Note: the PDK is modified. The flow below ran on ASAP7 with modified .lib files, in which the cells' delays, pin capacitances and power were randomly rescaled. The results are therefore not those of the original ASAP7. The other PDK files (.lef, .gds, wire RC) are unchanged.

===== src/rtl/bram_pkg.sv =====
// Shared definitions for the byte-enabled simple-dual-port RAM: controller states,
// lane-count helper and parameter legality check.
package bram_pkg;

  typedef enum logic {
    CLEAR = 1'b0,
    READY = 1'b1
  } bram_state_t;

  function automatic int lanes(input int data_w, input int byte_w);
    return data_w / byte_w;
  endfunction

  function automatic bit params_ok(input int data_w, input int byte_w, input int out_reg);
    return (byte_w > 0) && ((data_w % byte_w) == 0) && (out_reg >= 0) && (out_reg <= 1);
  endfunction

endpackage


===== src/rtl/bram_sdp_be.sv =====
// Simple-dual-port block RAM with per-byte write enables, read-valid pipeline,
// optional output register and a post-reset clear engine that fills every entry.
module bram_sdp_be
  import bram_pkg::*;
#(
  parameter int                    DATA_WIDTH     = 16,
  parameter int                    ADDR_WIDTH     = 8,
  parameter int                    BYTE_WIDTH     = 8,
  parameter int                    OUT_REG        = 0,
  parameter bit                    CLEAR_ON_RESET = 1'b1,
  parameter logic [DATA_WIDTH-1:0] CLEAR_VALUE    = {DATA_WIDTH{1'b0}},
  localparam int                   NUM_LANES      = lanes(DATA_WIDTH, BYTE_WIDTH)
) (
  input  logic                  clk,
  input  logic                  reset,
  input  logic [ADDR_WIDTH-1:0] write_addr,
  input  logic [DATA_WIDTH-1:0] write_data,
  input  logic                  write_enable,
  input  logic [NUM_LANES-1:0]  write_byte_enable,
  input  logic [ADDR_WIDTH-1:0] read_addr,
  input  logic                  read_enable,
  output logic [DATA_WIDTH-1:0] read_data,
  output logic                  read_valid,
  output logic                  busy
);

  localparam int DEPTH = 2 ** ADDR_WIDTH;

  if (!params_ok(DATA_WIDTH, BYTE_WIDTH, OUT_REG)) begin : g_bad_params
    $error("bram_sdp_be: DATA_WIDTH must be a multiple of BYTE_WIDTH and OUT_REG must be 0 or 1");
  end

  logic [DATA_WIDTH-1:0] r_mem [DEPTH];

  bram_state_t           r_state;
  bram_state_t           w_state_nxt;
  logic [ADDR_WIDTH-1:0] r_clr_cnt;
  logic                  w_mem_we;
  logic [NUM_LANES-1:0]  w_mem_be;
  logic [ADDR_WIDTH-1:0] w_mem_waddr;
  logic [DATA_WIDTH-1:0] w_mem_wdata;
  logic                  w_rd_fire;
  logic [DATA_WIDTH-1:0] r_rd_data;
  logic                  r_rd_valid;

  // Controller: the clear engine owns the write port until the last entry is filled
  always_comb begin
    w_state_nxt = r_state;
    w_mem_we    = 1'b0;
    w_mem_be    = {NUM_LANES{1'b0}};
    w_mem_waddr = write_addr;
    w_mem_wdata = write_data;
    w_rd_fire   = 1'b0;
    case (r_state)
      CLEAR: begin
        w_mem_we    = 1'b1;
        w_mem_be    = {NUM_LANES{1'b1}};
        w_mem_waddr = r_clr_cnt;
        w_mem_wdata = CLEAR_VALUE;
        if (r_clr_cnt == {ADDR_WIDTH{1'b1}}) begin
          w_state_nxt = READY;
        end else begin
          w_state_nxt = CLEAR;
        end
      end
      READY: begin
        w_mem_we  = write_enable;
        w_mem_be  = write_byte_enable;
        w_rd_fire = read_enable;
      end
      default: begin
        w_state_nxt = READY;
      end
    endcase
  end

  // State register and clear address counter
  always_ff @(posedge clk) begin
    if (reset) begin
      r_state   <= CLEAR_ON_RESET ? CLEAR : READY;
      r_clr_cnt <= {ADDR_WIDTH{1'b0}};
    end else begin
      r_state <= w_state_nxt;
      if (r_state == CLEAR) begin
        r_clr_cnt <= r_clr_cnt + ADDR_WIDTH'(1);
      end else begin
        r_clr_cnt <= r_clr_cnt;
      end
    end
  end

  // Storage write port; the array carries no reset so it maps onto block RAM
  always_ff @(posedge clk) begin
    if (w_mem_we && !reset) begin
      for (int i = 0; i < NUM_LANES; i++) begin
        if (w_mem_be[i]) begin
          r_mem[w_mem_waddr][i*BYTE_WIDTH +: BYTE_WIDTH] <= w_mem_wdata[i*BYTE_WIDTH +: BYTE_WIDTH];
        end
      end
    end
  end

  if (OUT_REG == 1) begin : g_out_reg
    logic [DATA_WIDTH-1:0] r_s1_data;
    logic                  r_s1_valid;

    // Two-stage read: array read, then output register; data holds between reads
    always_ff @(posedge clk) begin
      if (reset) begin
        r_s1_data  <= {DATA_WIDTH{1'b0}};
        r_s1_valid <= 1'b0;
        r_rd_data  <= {DATA_WIDTH{1'b0}};
        r_rd_valid <= 1'b0;
      end else begin
        r_s1_valid <= w_rd_fire;
        if (w_rd_fire) begin
          r_s1_data <= r_mem[read_addr];
        end
        r_rd_valid <= r_s1_valid;
        if (r_s1_valid) begin
          r_rd_data <= r_s1_data;
        end
      end
    end
  end else begin : g_no_out_reg
    // Single-stage read; non-blocking update against the write gives read-first
    always_ff @(posedge clk) begin
      if (reset) begin
        r_rd_data  <= {DATA_WIDTH{1'b0}};
        r_rd_valid <= 1'b0;
      end else begin
        r_rd_valid <= w_rd_fire;
        if (w_rd_fire) begin
          r_rd_data <= r_mem[read_addr];
        end
      end
    end
  end

  assign read_data  = r_rd_data;
  assign read_valid = r_rd_valid;
  assign busy       = (r_state == CLEAR);

endmodule


===== config.mk =====
export PLATFORM = asap7
export DESIGN_NAME = bram_sdp_be
export DESIGN_NICKNAME = d
export VERILOG_FILES = /design/src/rtl/bram_pkg.sv /design/src/rtl/bram_sdp_be.sv
export SDC_FILE = /design/constraint.sdc
export NUM_CORES = 2
export LEC_CHECK = 0
export BC_NLDM_LIB_FILES = /design/modified/asap7sc7p5t_AO_RVT_FF_nldm_211120.lib /design/modified/asap7sc7p5t_INVBUF_RVT_FF_nldm_220122.lib /design/modified/asap7sc7p5t_OA_RVT_FF_nldm_211120.lib /design/modified/asap7sc7p5t_SIMPLE_RVT_FF_nldm_211120.lib /design/modified/asap7sc7p5t_SEQ_RVT_FF_nldm_220123.lib
export BUFFER_PORTS_ARGS = -buffer_cell BUFx2_ASAP7_75t_R
export CORE_MARGIN = 1.5
export CORE_UTILIZATION = 58
export CORNER = BC
export CTS_CLUSTER_DIAMETER = 50
export DETAILED_ROUTE_END_ITERATION = 16
export GPL_TIMING_DRIVEN = 0
export PLACE_DENSITY_LB_ADDON = 0.15
export SLEW_MARGIN = 15
export SYNTH_ARGS = -nofsm -noshare
export SYNTH_HDL_FRONTEND = slang
export SYNTH_SLANG_ARGS = --single-unit

===== constraint.sdc =====
# times in ps, capacitances in fF
create_clock -name clk -period 1240 [get_ports clk]
set_input_delay 124 -clock clk [delete_from_list [all_inputs] [get_ports clk]]
set_output_delay 124 -clock clk [all_outputs]
set_load 10 [all_outputs]

===== asap7_excerpts/config.mk =====
# From asap7/config.mk (excerpt)
# The design's config.mk overrides what is set with ?=.
export DONT_USE_CELLS          = *x1p*_ASAP7* *xp*_ASAP7*
export DONT_USE_CELLS          += SDF* ICG*
export IO_PLACER_H             ?= M4
export IO_PLACER_V             ?= M5
export MIN_ROUTING_LAYER       ?= M2
export MIN_CLK_ROUTING_LAYER   ?= M4
export MAX_ROUTING_LAYER       ?= M7

===== asap7_excerpts/tech.lef =====
# From asap7/lef/asap7_tech_1x_201209.lef (excerpt)
LAYER M1
  TYPE ROUTING ;
  DIRECTION VERTICAL ;
  PITCH 0.036 ;
  WIDTH 0.018 ;
END M1
LAYER M2
  TYPE ROUTING ;
  DIRECTION HORIZONTAL ;
  WIDTH 0.018 ;
  PITCH 0.045 0.036 ;
END M2
LAYER M3
  TYPE ROUTING ;
  DIRECTION VERTICAL ;
  PITCH 0.036 ;
  WIDTH 0.018 ;
END M3
LAYER M4
  TYPE ROUTING ;
  DIRECTION HORIZONTAL ;
  PITCH 0.048 ;
  WIDTH 0.024 ;
END M4
LAYER M5
  TYPE ROUTING ;
  DIRECTION VERTICAL ;
  PITCH 0.048 ;
  WIDTH 0.024 ;
END M5
LAYER M6
  TYPE ROUTING ;
  DIRECTION HORIZONTAL ;
  PITCH 0.064 ;
  WIDTH 0.032 ;
END M6
LAYER M7
  TYPE ROUTING ;
  DIRECTION VERTICAL ;
  PITCH 0.064 ;
  WIDTH 0.032 ;
  TYPE ROUTING ;
  DIRECTION VERTICAL ;
END M7
# From asap7/lef/asap7sc7p5t_28_R_1x_220121a.lef (excerpt)
SITE asap7sc7p5t
  CLASS CORE ;
  SIZE 0.054 BY 0.270 ;
END asap7sc7p5t

===== asap7_excerpts/setRC.tcl =====
# From asap7/setRC.tcl (excerpt)
# Resistance in kohm and capacitance in fF, per um of wire. Final timing uses extracted values instead.
set_layer_rc -layer M2 -resistance 4.62311E-02 -capacitance 1.84542E-01
set_layer_rc -layer M3 -resistance 3.63251E-02 -capacitance 1.53955E-01
set_layer_rc -layer M4 -resistance 2.03083E-02 -capacitance 1.89434E-01
set_layer_rc -layer M5 -resistance 1.93005E-02 -capacitance 1.71593E-01
set_layer_rc -layer M6 -resistance 1.18619E-02 -capacitance 1.76146E-01
set_layer_rc -layer M7 -resistance 1.25311E-02 -capacitance 1.47030E-01
set_wire_rc -signal -resistance 3.23151E-02 -capacitance 1.73323E-01
set_wire_rc -clock -resistance 5.13971E-02 -capacitance 1.44549E-01

===== asap7_excerpts/modified/cells.lib =====
/* modified .lib (not the original values) */
/* An excerpt, not the whole library; the values are the modified ones that the flow read. Cells:
   for some kinds of gate, the type with the most total area after synthesis. Some cells of the
   worst setup path after layout are included. Some of that path's arcs have their delay table, with
   only the index points near the path's slews and loads. Of an arc's conditions, only those that
   set its delay on the path are kept. The other tables are samples, cut to their first index
   points. Units and nominal conditions, the same in each file, are given once. Everything else is
   left out. */
/* /design/modified/asap7sc7p5t_AO_RVT_FF_nldm_211120.lib (modified) */
library (asap7sc7p5t_AO_RVT_FF_nldm_211120) {
  delay_model : table_lookup;
  capacitive_load_unit (1,ff);
  leakage_power_unit : "1pW";
  time_unit : "1ps";
  voltage_unit : "1V";
  nom_voltage : 0.77;
  lu_table_template (delay_template_7x7_x1) {
    variable_1 : input_net_transition;
    variable_2 : total_output_net_capacitance;
  }
  power_lut_template (power_template_7x7_x1) {
    variable_1 : input_transition_time;
    variable_2 : total_output_net_capacitance;
  }
  cell (AO21x1_ASAP7_75t_R) {
    area : 0.08748;
    leakage_power () {
      value : 78.7345;
    }
    pin (Y) {
      direction : output;
      function : "(A1 * A2) + (B)";
      internal_power () {
        related_pin : "B";
        when : "(!A1 * !A2)";
        rise_power (power_template_7x7_x1) {
          index_1 ("5, 10, 20");
          index_2 ("0.72, 1.44, 2.88");
          values ( \
            "0.090931, 0.0952088, 0.0989186", \
            "0.0865649, 0.0900849, 0.0939247", \
            "0.0840084, 0.0871992, 0.0912544" \
          );
        }
      }
    }
    pin (A1) {
      direction : input;
      capacitance : 0.551807;
    }
    pin (A2) {
      direction : input;
      capacitance : 0.564414;
    }
    pin (B) {
      direction : input;
      capacitance : 0.564672;
    }
  }
  cell (AO221x1_ASAP7_75t_R) {
    area : 0.1458;
    pin (Y) {
      direction : output;
      function : "(A1 * A2) + (B1 * B2) + (C)";
      timing () {
        related_pin : "B2";
        timing_sense : positive_unate;
        timing_type : combinational;
        when : "(A1 * !A2 * B1 * !C)";
        cell_fall (delay_template_7x7_x1) {
          index_1 ("20, 40, 80, 160");
          index_2 ("0.72, 1.44, 2.88");
          values ( \
            "38.9449, 43.1432, 50.1068", \
            "46.8919, 51.1539, 58.2508", \
            "58.15, 62.5468, 69.7151", \
            "73.8248, 78.5768, 86.0108" \
          );
        }
      }
    }
    pin (A1) {
      direction : input;
      capacitance : 0.466714;
    }
    pin (A2) {
      direction : input;
      capacitance : 0.436289;
    }
    pin (B1) {
      direction : input;
      capacitance : 0.507687;
    }
    pin (B2) {
      direction : input;
      capacitance : 0.478452;
    }
    pin (C) {
      direction : input;
      capacitance : 0.475627;
    }
  }
  cell (AOI211x1_ASAP7_75t_R) {
    area : 0.17496;
    pin (Y) {
      direction : output;
      function : "(!A1 * !B * !C) + (!A2 * !B * !C)";
      timing () {
        related_pin : "A1";
        timing_sense : negative_unate;
        timing_type : combinational;
        cell_fall (delay_template_7x7_x1) {
          index_1 ("160, 320");
          index_2 ("1.44, 2.88");
          values ( \
            "53.8945, 68.6366", \
            "71.0235, 89.6375" \
          );
        }
      }
    }
    pin (A1) {
      direction : input;
      capacitance : 0.815035;
    }
    pin (A2) {
      direction : input;
      capacitance : 0.88733;
    }
    pin (B) {
      direction : input;
      capacitance : 0.867815;
    }
    pin (C) {
      direction : input;
      capacitance : 0.943115;
    }
  }
}
/* /design/modified/asap7sc7p5t_INVBUF_RVT_FF_nldm_220122.lib (modified) */
library (asap7sc7p5t_INVBUF_RVT_FF_nldm_211120) {
  lu_table_template (delay_template_7x7_x1) {
    variable_1 : input_net_transition;
    variable_2 : total_output_net_capacitance;
  }
  cell (BUFx2_ASAP7_75t_R) {
    area : 0.0729;
    leakage_power () {
      value : 156.561;
    }
    pin (Y) {
      direction : output;
      function : "A";
    }
    pin (A) {
      direction : input;
      capacitance : 0.444322;
    }
  }
  cell (BUFx6f_ASAP7_75t_R) {
    area : 0.1458;
    pin (Y) {
      direction : output;
      function : "A";
      timing () {
        related_pin : "A";
        timing_sense : positive_unate;
        timing_type : combinational;
        cell_fall (delay_template_7x7_x1) {
          index_1 ("5, 10");
          index_2 ("5.76, 11.52, 23.04");
          values ( \
            "19.8066, 23.8902, 31.1344", \
            "22.3263, 26.4401, 33.6697" \
          );
        }
      }
    }
    pin (A) {
      direction : input;
      capacitance : 1.02653;
    }
  }
  cell (INVx1_ASAP7_75t_R) {
    area : 0.04374;
    leakage_power () {
      value : 28.3761;
    }
    pin (Y) {
      direction : output;
      function : "!A";
    }
    pin (A) {
      direction : input;
      capacitance : 0.690553;
    }
  }
  cell (INVx3_ASAP7_75t_R) {
    area : 0.0729;
    pin (Y) {
      direction : output;
      function : "!A";
      timing () {
        related_pin : "A";
        timing_sense : negative_unate;
        timing_type : combinational;
        cell_rise (delay_template_7x7_x1) {
          index_1 ("20, 40");
          index_2 ("2.88, 5.76");
          values ( \
            "11.3649, 15.6299", \
            "15.1932, 20.9324" \
          );
        }
      }
    }
    pin (A) {
      direction : input;
      capacitance : 1.97904;
    }
  }
}
/* /design/modified/asap7sc7p5t_OA_RVT_FF_nldm_211120.lib (modified) */
library (asap7sc7p5t_OA_RVT_FF_nldm_211120) {
  lu_table_template (delay_template_7x7_x1) {
    variable_1 : input_net_transition;
    variable_2 : total_output_net_capacitance;
  }
  cell (OA21x2_ASAP7_75t_R) {
    area : 0.10206;
    leakage_power () {
      value : 106.554;
    }
    pin (Y) {
      direction : output;
      function : "(A1 * B) + (A2 * B)";
    }
    pin (A1) {
      direction : input;
      capacitance : 0.587439;
    }
    pin (A2) {
      direction : input;
      capacitance : 0.616065;
    }
    pin (B) {
      direction : input;
      capacitance : 0.604505;
    }
  }
  cell (OAI22x1_ASAP7_75t_R) {
    area : 0.1458;
    pin (Y) {
      direction : output;
      function : "(!A1 * !A2) + (!B1 * !B2)";
      timing () {
        related_pin : "A2";
        timing_sense : negative_unate;
        timing_type : combinational;
        when : "(!A1 * B1 * !B2)";
        cell_fall (delay_template_7x7_x1) {
          index_1 ("40, 80");
          index_2 ("1.44, 2.88, 5.76");
          values ( \
            "28.4468, 36.8578, 50.3615", \
            "35.5521, 46.4933, 64.3899" \
          );
        }
      }
    }
    pin (A1) {
      direction : input;
      capacitance : 1.13776;
    }
    pin (A2) {
      direction : input;
      capacitance : 1.26843;
    }
    pin (B1) {
      direction : input;
      capacitance : 1.04917;
    }
    pin (B2) {
      direction : input;
      capacitance : 1.1868;
    }
  }
}
/* /design/modified/asap7sc7p5t_SIMPLE_RVT_FF_nldm_211120.lib (modified) */
library (asap7sc7p5t_SIMPLE_RVT_FF_nldm_250407) {
  lu_table_template (delay_template_7x7) {
    variable_1 : input_net_transition;
    variable_2 : total_output_net_capacitance;
  }
  power_lut_template (power_template_7x7) {
    variable_1 : input_transition_time;
    variable_2 : total_output_net_capacitance;
  }
  cell (AND2x2_ASAP7_75t_R) {
    area : 0.08748;
    cell_leakage_power : 123.376;
    leakage_power () {
      value : 123.376;
    }
    pin (Y) {
      direction : output;
      function : "(A * B)";
      timing () {
        related_pin : "A";
        timing_sense : positive_unate;
        timing_type : combinational;
        cell_rise (delay_template_7x7) {
          index_1 ("5, 10");
          index_2 ("1.44, 2.88, 5.76");
          values ( \
            "18.4713, 21.6342, 27.0901", \
            "19.7043, 22.8641, 28.3128" \
          );
        }
      }
    }
    pin (A) {
      direction : input;
      capacitance : 0.593803;
    }
    pin (B) {
      direction : input;
      capacitance : 0.605862;
    }
  }
  cell (NAND2x1_ASAP7_75t_R) {
    area : 0.08748;
    cell_leakage_power : 75.9437;
    leakage_power () {
      value : 75.9437;
    }
    pin (Y) {
      direction : output;
      function : "(!A) + (!B)";
      timing () {
        related_pin : "B";
        timing_sense : negative_unate;
        timing_type : combinational;
        cell_rise (delay_template_7x7) {
          index_1 ("20, 40");
          index_2 ("0.72, 1.44, 2.88, 5.76");
          values ( \
            "16.7772, 21.4428, 28.8322, 41.7807", \
            "22.2606, 28.3733, 38.0742, 53.2505" \
          );
        }
      }
      internal_power () {
        related_pin : "B";
        rise_power (power_template_7x7) {
          index_1 ("5, 10, 20");
          index_2 ("0.72, 1.44, 2.88");
          values ( \
            "0.157985, 0.172729, 0.186219", \
            "0.144092, 0.156883, 0.171762", \
            "0.13918, 0.146832, 0.157099" \
          );
        }
      }
    }
    pin (A) {
      direction : input;
      capacitance : 0.895553;
    }
    pin (B) {
      direction : input;
      capacitance : 0.896856;
    }
  }
  cell (NOR2x1_ASAP7_75t_R) {
    area : 0.08748;
    cell_leakage_power : 82.1125;
    leakage_power () {
      value : 82.1125;
    }
    pin (Y) {
      direction : output;
      function : "(!A * !B)";
      timing () {
        related_pin : "A";
        timing_sense : negative_unate;
        timing_type : combinational;
        cell_rise (delay_template_7x7) {
          index_1 ("5, 10, 20");
          index_2 ("0.72, 1.44");
          values ( \
            "8.85511, 11.3205", \
            "10.4457, 12.9898", \
            "12.4948, 15.5281" \
          );
        }
      }
    }
    pin (A) {
      direction : input;
      capacitance : 0.904235;
    }
    pin (B) {
      direction : input;
      capacitance : 0.916478;
    }
  }
  cell (OR2x2_ASAP7_75t_R) {
    area : 0.08748;
    cell_leakage_power : 134.567;
    leakage_power () {
      value : 134.567;
    }
    pin (Y) {
      direction : output;
      function : "(A) + (B)";
    }
    pin (A) {
      direction : input;
      capacitance : 0.620049;
    }
    pin (B) {
      direction : input;
      capacitance : 0.617805;
    }
  }
  cell (OR4x1_ASAP7_75t_R) {
    area : 0.10206;
    pin (Y) {
      direction : output;
      function : "(A) + (B) + (C) + (D)";
      timing () {
        related_pin : "B";
        timing_sense : positive_unate;
        timing_type : combinational;
        cell_fall (delay_template_7x7) {
          index_1 ("40, 80, 160");
          index_2 ("1.44, 2.88, 5.76");
          values ( \
            "46.7818, 53.4183, 64.5873", \
            "55.316, 62.1183, 73.5139", \
            "69.7994, 76.8493, 88.4084" \
          );
        }
      }
    }
    pin (A) {
      direction : input;
      capacitance : 0.709484;
    }
    pin (B) {
      direction : input;
      capacitance : 0.662737;
    }
    pin (C) {
      direction : input;
      capacitance : 0.661321;
    }
    pin (D) {
      direction : input;
      capacitance : 0.680878;
    }
  }
  cell (XNOR2x2_ASAP7_75t_R) {
    area : 0.16038;
    cell_leakage_power : 188.325;
    leakage_power () {
      value : 188.325;
    }
    pin (Y) {
      direction : output;
      function : "(A * B) + (!A * !B)";
      timing () {
        related_pin : "A";
        timing_sense : non_unate;
        timing_type : combinational;
        cell_rise (delay_template_7x7) {
          index_1 ("5, 10, 20");
          index_2 ("1.44, 2.88");
          values ( \
            "28.2, 31.2837", \
            "29.7714, 32.8624", \
            "32.5215, 35.6086" \
          );
        }
      }
    }
    pin (A) {
      direction : input;
      capacitance : 0.887437;
    }
    pin (B) {
      direction : input;
      capacitance : 0.831759;
    }
  }
}
/* /design/modified/asap7sc7p5t_SEQ_RVT_FF_nldm_220123.lib (modified) */
library (asap7sc7p5t_SEQ_RVT_FF_nldm_220123) {
  lu_table_template (delay_template_7x7) {
    variable_1 : input_net_transition;
    variable_2 : total_output_net_capacitance;
  }
  power_lut_template (passive_power_template_7x1) {
    variable_1 : input_transition_time;
  }
  cell (DFFHQNx1_ASAP7_75t_R) {
    area : 0.2916;
    leakage_power () {
      value : 238.103;
    }
    pin (QN) {
      direction : output;
      function : "IQN";
      timing () {
        related_pin : "CLK";
        timing_sense : non_unate;
        timing_type : rising_edge;
        cell_rise (delay_template_7x7) {
          index_1 ("5, 10");
          index_2 ("0.72, 1.44, 2.88");
          values ( \
            "57.3833, 63.0465, 72.3059", \
            "60.0573, 65.6528, 74.9227" \
          );
        }
      }
    }
    pin (CLK) {
      direction : input;
      capacitance : 0.422828;
      internal_power () {
        when : "(!D * !QN)";
        fall_power (passive_power_template_7x1) {
          index_1 ("5, 10, 20");
          values ( \
            "0.70804, 0.702325, 0.697238" \
          );
        }
      }
    }
    pin (D) {
      direction : input;
      capacitance : 0.503293;
    }
    ff (IQN,IQNN) {
      clocked_on : "CLK";
      next_state : "!D";
    }
  }
}

Results with the modified .lib:
### After elaboration in Yosys (flattened, before gate mapping)

Memories as Yosys holds them, arrays and structs flattened. A register that Yosys moved wholly into a read port is not among the register bits.
Index checks and enable logic that the tools add are counted.

* bits in writable memories: 4096
* memories kept: 1
* register bits: 10
* output and inout bits: 18
* logic and storage cells: 22
* bits of input ports: 38

Memories
* r_mem: words 256, bits a word 16, rd ports 1, clocked after Yosys merged registers in 1, wr ports 1, line bram_sdp_be.sv:33 `logic [DATA_WIDTH-1:0] r_mem [DEPTH];`

* bitwise gates (word level): 1
* add/subtract/negate cells: 1
* muxes and demuxes: 13
* reduce and logical (&&, ||, !) cells: 2
* equality and inequality tests: 1

Operators with widths (count)
* 2-to-1 mux 16 bit: 1
* 2-to-1 mux 1 bit: 9
* adder 8 x 1 -> 8 bit, second input constant: 1
* == test 8 bit, second input constant: 1
* 2-to-1 mux 8 bit: 1
* one-hot mux 2 bit (2 select lines): 1
* one-hot mux 1 bit (2 select lines): 1
* logical AND 1 bit: 1
* logical NOT 1 bit: 1
* inverter 1 bit: 1

### Depth between registers and ports, before layout

* word-level depth: 5
* depth in mapped cells: 13
* mapped depth without buffers: 8

### Least setup slack after synthesis

OpenSTA, ideal clock, no wires.

* kind: register -> register
* start: reg r_state
* end: mem r_mem[86][7]
* data required time: 1214.9 ps
* period minus slack after synthesis: 533.2 ps
* setup time: 25.1 ps
* arrival: 508.2 ps
* stages on the path, launching flop included: 12
* path buffers: 4
* setup slack: 706.8 ps
* cells stage by stage: DFFHQNx1 BUFx3 INVx2 BUFx3 AND2x2 AO21x1 NAND2x1 NOR2x2 BUFx3 NAND2x1 BUFx2 OA21x2

* longest elaborated chain between the ends: 5
* elaborated cells on any way between the ends: 9
* those cells by class: mux: 7; bitwise: 1; reduce/logical: 1

RTL lines
* start: declaration: line bram_sdp_be.sv:35 `bram_state_t r_state;`
* start signal: assignment: line bram_sdp_be.sv:80 `r_state <= CLEAR_ON_RESET ? CLEAR : READY;`
* start signal: assignment: line bram_sdp_be.sv:83 `r_state <= w_state_nxt;`
* inverter 1 bit
* one-hot mux 2 bit (2 select lines) or one-hot mux 1 bit (2 select lines) (tied branches): line bram_sdp_be.sv:54 `case (r_state)`
* 2-to-1 mux 1 bit or logical AND 1 bit (tied branches): line bram_sdp_be.sv:96, bram_sdp_be.sv:94
* 2-to-1 mux 1 bit: line bram_sdp_be.sv:94 `if (w_mem_we && !reset) begin`
* 2-to-1 mux 1 bit (implied by the code): line bram_sdp_be.sv:97 `r_mem[w_mem_waddr][i*BYTE_WIDTH +: BYTE_WIDTH] <= w_mem_wdata[i*BYTE_WIDTH +: BYTE_WIDTH];`
* end: declaration: line bram_sdp_be.sv:33

Several ways; a longest one is shown, not always the timed one.

### Cells and area after synthesis, for the excerpt's cell types

Instances and area
* DFFHQNx1: count 4122, area 1201.975 um^2
* AO21x1: count 3451, area 301.893 um^2
* NAND2x1: count 2622, area 229.373 um^2
* NOR2x1: count 2542, area 222.374 um^2
* OA21x2: count 1499, area 152.988 um^2
* BUFx2: count 1622, area 118.244 um^2
* AND2x2: count 797, area 69.722 um^2
* AOI211x1: count 377, area 65.960 um^2
* OR2x2: count 666, area 58.262 um^2
* INVx1: count 845, area 36.960 um^2
* OR4x1: count 193, area 19.698 um^2
* AO221x1: count 127, area 18.517 um^2
* BUFx6f: count 26, area 3.791 um^2
* XNOR2x2: count 2, area 0.321 um^2
* INVx3: count 2, area 0.146 um^2
* OAI22x1: count 1, area 0.146 um^2
* types not in the excerpt (25): count 2429, area 280.490 um^2
* total: count 21323, area 2780.858 um^2

### Slew, load and delay along the final worst setup path

Extracted parasitics: loads include the wires, and delays are computed at the effective capacitance, not at the whole load.

* kind: input -> register
* arrival at the input port: 124.0 ps

Arcs
* BUFx6f: pins A -> Y, edges fall -> fall, input wire delay 1.3 ps, slew at the input 4.0 ps, load capacitance 15.54 fF, arc delay 21.8 ps, output arrival 147.0 ps
* INVx3: pins A -> Y, edges fall -> rise, input wire delay 8.3 ps, slew at the input 37.5 ps, load capacitance 3.98 fF, arc delay 16.7 ps, output arrival 172.0 ps
* BUFx2: pins A -> Y, edges rise -> rise, input wire delay 0.2 ps, slew at the input 20.8 ps, load capacitance 39.36 fF, arc delay 94.7 ps, output arrival 267.0 ps
* BUFx2: pins A -> Y, edges rise -> rise, input wire delay 21.7 ps, slew at the input 202.8 ps, load capacitance 39.79 fF, arc delay 121.5 ps, output arrival 410.2 ps
* BUFx2: pins A -> Y, edges rise -> rise, input wire delay 5.5 ps, slew at the input 197.5 ps, load capacitance 38.07 fF, arc delay 103.9 ps, output arrival 519.6 ps
* BUFx2: pins A -> Y, edges rise -> rise, input wire delay 48.8 ps, slew at the input 239.9 ps, load capacitance 30.64 fF, arc delay 106.0 ps, output arrival 674.3 ps
* AOI211x1: pins A1 -> Y, edges rise -> fall, input wire delay 18.3 ps, slew at the input 162.1 ps, load capacitance 1.55 fF, arc delay 55.2 ps, output arrival 747.9 ps
* OR4x1: pins B -> Y, edges fall -> fall, input wire delay 0.2 ps, slew at the input 70.0 ps, load capacitance 2.63 fF, arc delay 58.4 ps, output arrival 806.5 ps
* AO32x1: pins A3 -> Y, edges fall -> fall, input wire delay 1.0 ps, slew at the input 31.4 ps, load capacitance 1.52 fF, arc delay 49.9 ps, output arrival 857.3 ps
* NAND2x1: pins B -> Y, edges fall -> rise, input wire delay 0.3 ps, slew at the input 25.3 ps, load capacitance 2.26 fF, arc delay 27.7 ps, output arrival 885.3 ps
* OAI22x1: pins A2 -> Y, edges rise -> fall, input wire delay 0.4 ps, slew at the input 66.2 ps, load capacitance 4.17 fF, arc delay 50.0 ps, output arrival 935.7 ps
* AO221x1: pins B2 -> Y, edges fall -> fall, input wire delay 1.8 ps, slew at the input 71.7 ps, load capacitance 0.56 fF, arc delay 54.8 ps, output arrival 992.3 ps

* arrival: 992.3 ps
* data required time: 1399.1 ps
* setup slack: 406.8 ps

Results with the modified .lib:
==> flow_summary.json <==
{
  "vias": 274301,
  "insertion_delay_ps": 167,
  "fmax_mhz": 1200,
  "clkTransAtPathRegs_ps": 19,
  "hold_ws_ps": 23.3,
  "cap_violations": 0,
  "nets": 21653,
  "yosys.cell_count.top_type": "DFFHQNx1",
  "cellPowerDensity_nw_per_um2": 3820,
  "numCtsBuffers": 235,
  "synth_nets": 21361,
  "track_usage_pct": 40.9,
  "ant_nets": 0,
  "die_y_um": 72.2,
  "finalSetupTns_ps": 0,
  "grt_max_degree": 25,
  "overflow": 0,
  "setup_viol": 0,
  "fin_crit_sh_pct": 67.2,
  "wl_per_cell_um": 8.35,
  "num_antenna_cells": 0,
  "gp_congestion": 0.910,
  "design_area_um2": 2940,
  "worstSetupEndpointType": "flip-flop",
  "syn_avg_cell_area_um2": 0.130,
  "skew_ps": 15.3,
  "initial_utilization_pct": 58.1,
  "hold_depth": 3,
  "placed_cell_area_um2": 2810,
  "netlist_area_um2": 2780,
  "syn_to_final_growth_pct": 5.56,
  "ir_drop_uv": 2630,
  "crit_start": "read_addr[1]",
  "post_cts_resized": 0,
  "synth_top_cell_by_area": "DFFHQNx1",
  "crit_required_ps": 1399,
  "synth_area_leaders": "DFFHQNx1, AO21x1, NAND2x1",
  "r2r_start": "r_state",
  "dieArea_um2": 5220,
  "period_needed_ps": 833,
  "p_leak_nw": 2730,
  "dr.pass1.iters": 8,
  "place_hpwl_um": 125000,
  "num_rows": 256,
  "drt_iter0_markers": 12085,
  "ys_ff_latch": 4122,
  "arrival_ps": 992,
  "syn_inst": 21323,
  "ys_async_sr_fraction_pct": 0,
  "worst_pin_slew_ps": 309,
  "viasPerCell": 12.1,
  "clk_path_buf_depth": 4,
  "hp-start": "read_addr[7]",
  "worst-path-max-fanout": 10,
  "rsz0062_at_grt": "no",
  "core_area_um2": 4790,
  "htreeDepth": 4,
  "clockRootBuffer": "BUFx16f",
  "worstRegToRegCells": 11,
  "pin_count": 56,
  "drive_gt1_share_pct": 31.6,
  "clock_sinks": 4122,
  "synth-seq-area-share_pct": 43.2,
  "io_buffers": 49,
  "synth.top_cell.area_share_pct": 43.2,
  "wl_um": 189000,
  "synth_warnings": 1,
  "synth_common_cells": "DFFHQNx1, AO21x1, NAND2x1",
  "grt_pass1_vias": 189910,
  "synth_ff_type": "DFFHQNx1",
  "die_x_um": 72.2,
  "crit_type": "input port to flip-flop",
  "relSlewSlack_pct": 3.55,
  "hold_viol_final": 0,
  "synth_cell_types": 41,
  "grt_pass1_wl_um": 219000,
  "cts_tree": "built",
  "hp-class": "input port to flip-flop",
  "maxSlewViolCount": 0,
  "remaining_drc_errors": 0,
  "cp-start-kind": "input port",
  "status": "finished clean"
}
-- final timing paths --
check / end / slack, ps
max: read_data[15] / 407
min reg2reg: r_mem[213][3] / 65
min: read_data[4] / 23
max reg2reg: r_mem[110][14] / 468
-- layer usage --
| layer | vias to the layer above | GRT usage, % | wire, µm |
|---|---|---|---|
| M4 | 16079 | 43.5 | 46700 |
| M6 | 927 | 15.1 | 11600 |
| M7 | - | 6.13 | 3640 |
| M1 | 72604 | - | - |
| M3 | 43243 | 56.6 | 60100 |
| M5 | 5637 | 39.2 | 31700 |
| M2 | 135811 | 58.0 | 34800 |
-- per-stage QoR --
| stage | cells | util [%] | setup slack (ps) | power [mW] |
|---|---|---|---|---|
| 6_report | 22577 | 61.3 | 407 | 11.2 |
| 5_1_grt | 22577 | 61.3 | 518 | 11.0 |
| 4_1_cts | 22576 | 61.3 | 549 | 10.9 |
| 3_5_place_dp | 22142 | 58.7 | 350 | 6.22 |
| 3_3_place_gp | 22142 | 58.7 | 354 | 6.22 |
| 2_1_floorplan | 21323 | - | 707 | 5.66 |
-- cell usage in the layout, fill, tap and decap left out, types with 3 or more instances in the layout --
master / synthesis / routed
BUFx24: 0 / 246
CKINVDCx8: 0 / 4
AO33x2: 86 / 86
AO222x2: 6 / 6
INVx2: 1 / 44
AO32x1: 44 / 44
INVx3: 2 / 27
AO21x1: 3451 / 3451
INVx1: 845 / 845
AO22x1: 6 / 6
OR4x1: 193 / 193
OA21x2: 1499 / 1499
BUFx4: 6 / 6
NAND2x1: 2622 / 2621
BUFx16f: 0 / 17
BUFx4f: 20 / 69
AND2x2: 797 / 797
INVx4: 1 / 6
BUFx2: 1622 / 1712
OR2x2: 666 / 666
OAI21x1: 303 / 303
NOR2x2: 6 / 6
AND4x1: 4 / 4
BUFx6f: 26 / 27
AO211x2: 4 / 4
OA211x2: 1230 / 1230
DFFHQNx1: 4122 / 4122
AND3x1: 202 / 202
BUFx12f: 3 / 3
AOI21x1: 24 / 24
NOR2x1: 2542 / 2542
OR3x1: 49 / 49
OA33x2: 120 / 120
OA221x2: 40 / 40
BUFx3: 267 / 267
INVx5: 0 / 3
AOI211x1: 377 / 377
AO221x1: 127 / 127
-- worst max-delay path, cell delays in order --
cell and delay (ps):
BUFx6f 22, INVx3 17, BUFx2 95, BUFx2 122, BUFx2 104, BUFx2 106
AOI211x1 55, OR4x1 58, AO32x1 50, NAND2x1 28, OAI22x1 50, AO221x1 55
-- cell type report --
cell class	count	area, µm²
clock inverters	81	6.68
repair buffers	55	4.08
fillers	25141	1850
multi-input cells	14407	1390
inverters	849	37.3
clock buffers	348	121
flip-flops and latches	4122	1200
plain buffers	1945	149
well taps	770	22.5
-- where the power goes --
group / total (mW) / switching, mW / internal (mW)
Sequential: 4.94 / 0.0392 / 4.90
Clock: 5.02 / 1.76 / 3.25
Combinational: 1.26 / 0.923 / 0.334
-- registers in the layout, indices dropped and copies added (netlist names) --
signal      count
read_valid      1
r_clr_cnt       8
read_data      16
r_state         1
r_mem        4096
-- cell families after synthesis --
kind of cell | Yosys count | share of synthesized area, %
buffers and inverters | 2794 | 6.71
and+or+nand+nor | 7083 | 22.4
DFF | 4122 | 43.2
xor gates and xnor gates | 2 | 0.0115
AOI/OAI and AO/OA | 7322 | 27.7
-- timing repair --
action                                  in CTS  in global routing
endpoints found under the hold margin        8                  0
endpoints found under the setup margin       0                  0
hold buffers                                 5                  0
setup buffers                                0                  0
No activity file was read; power rests on OpenSTA's default activity.
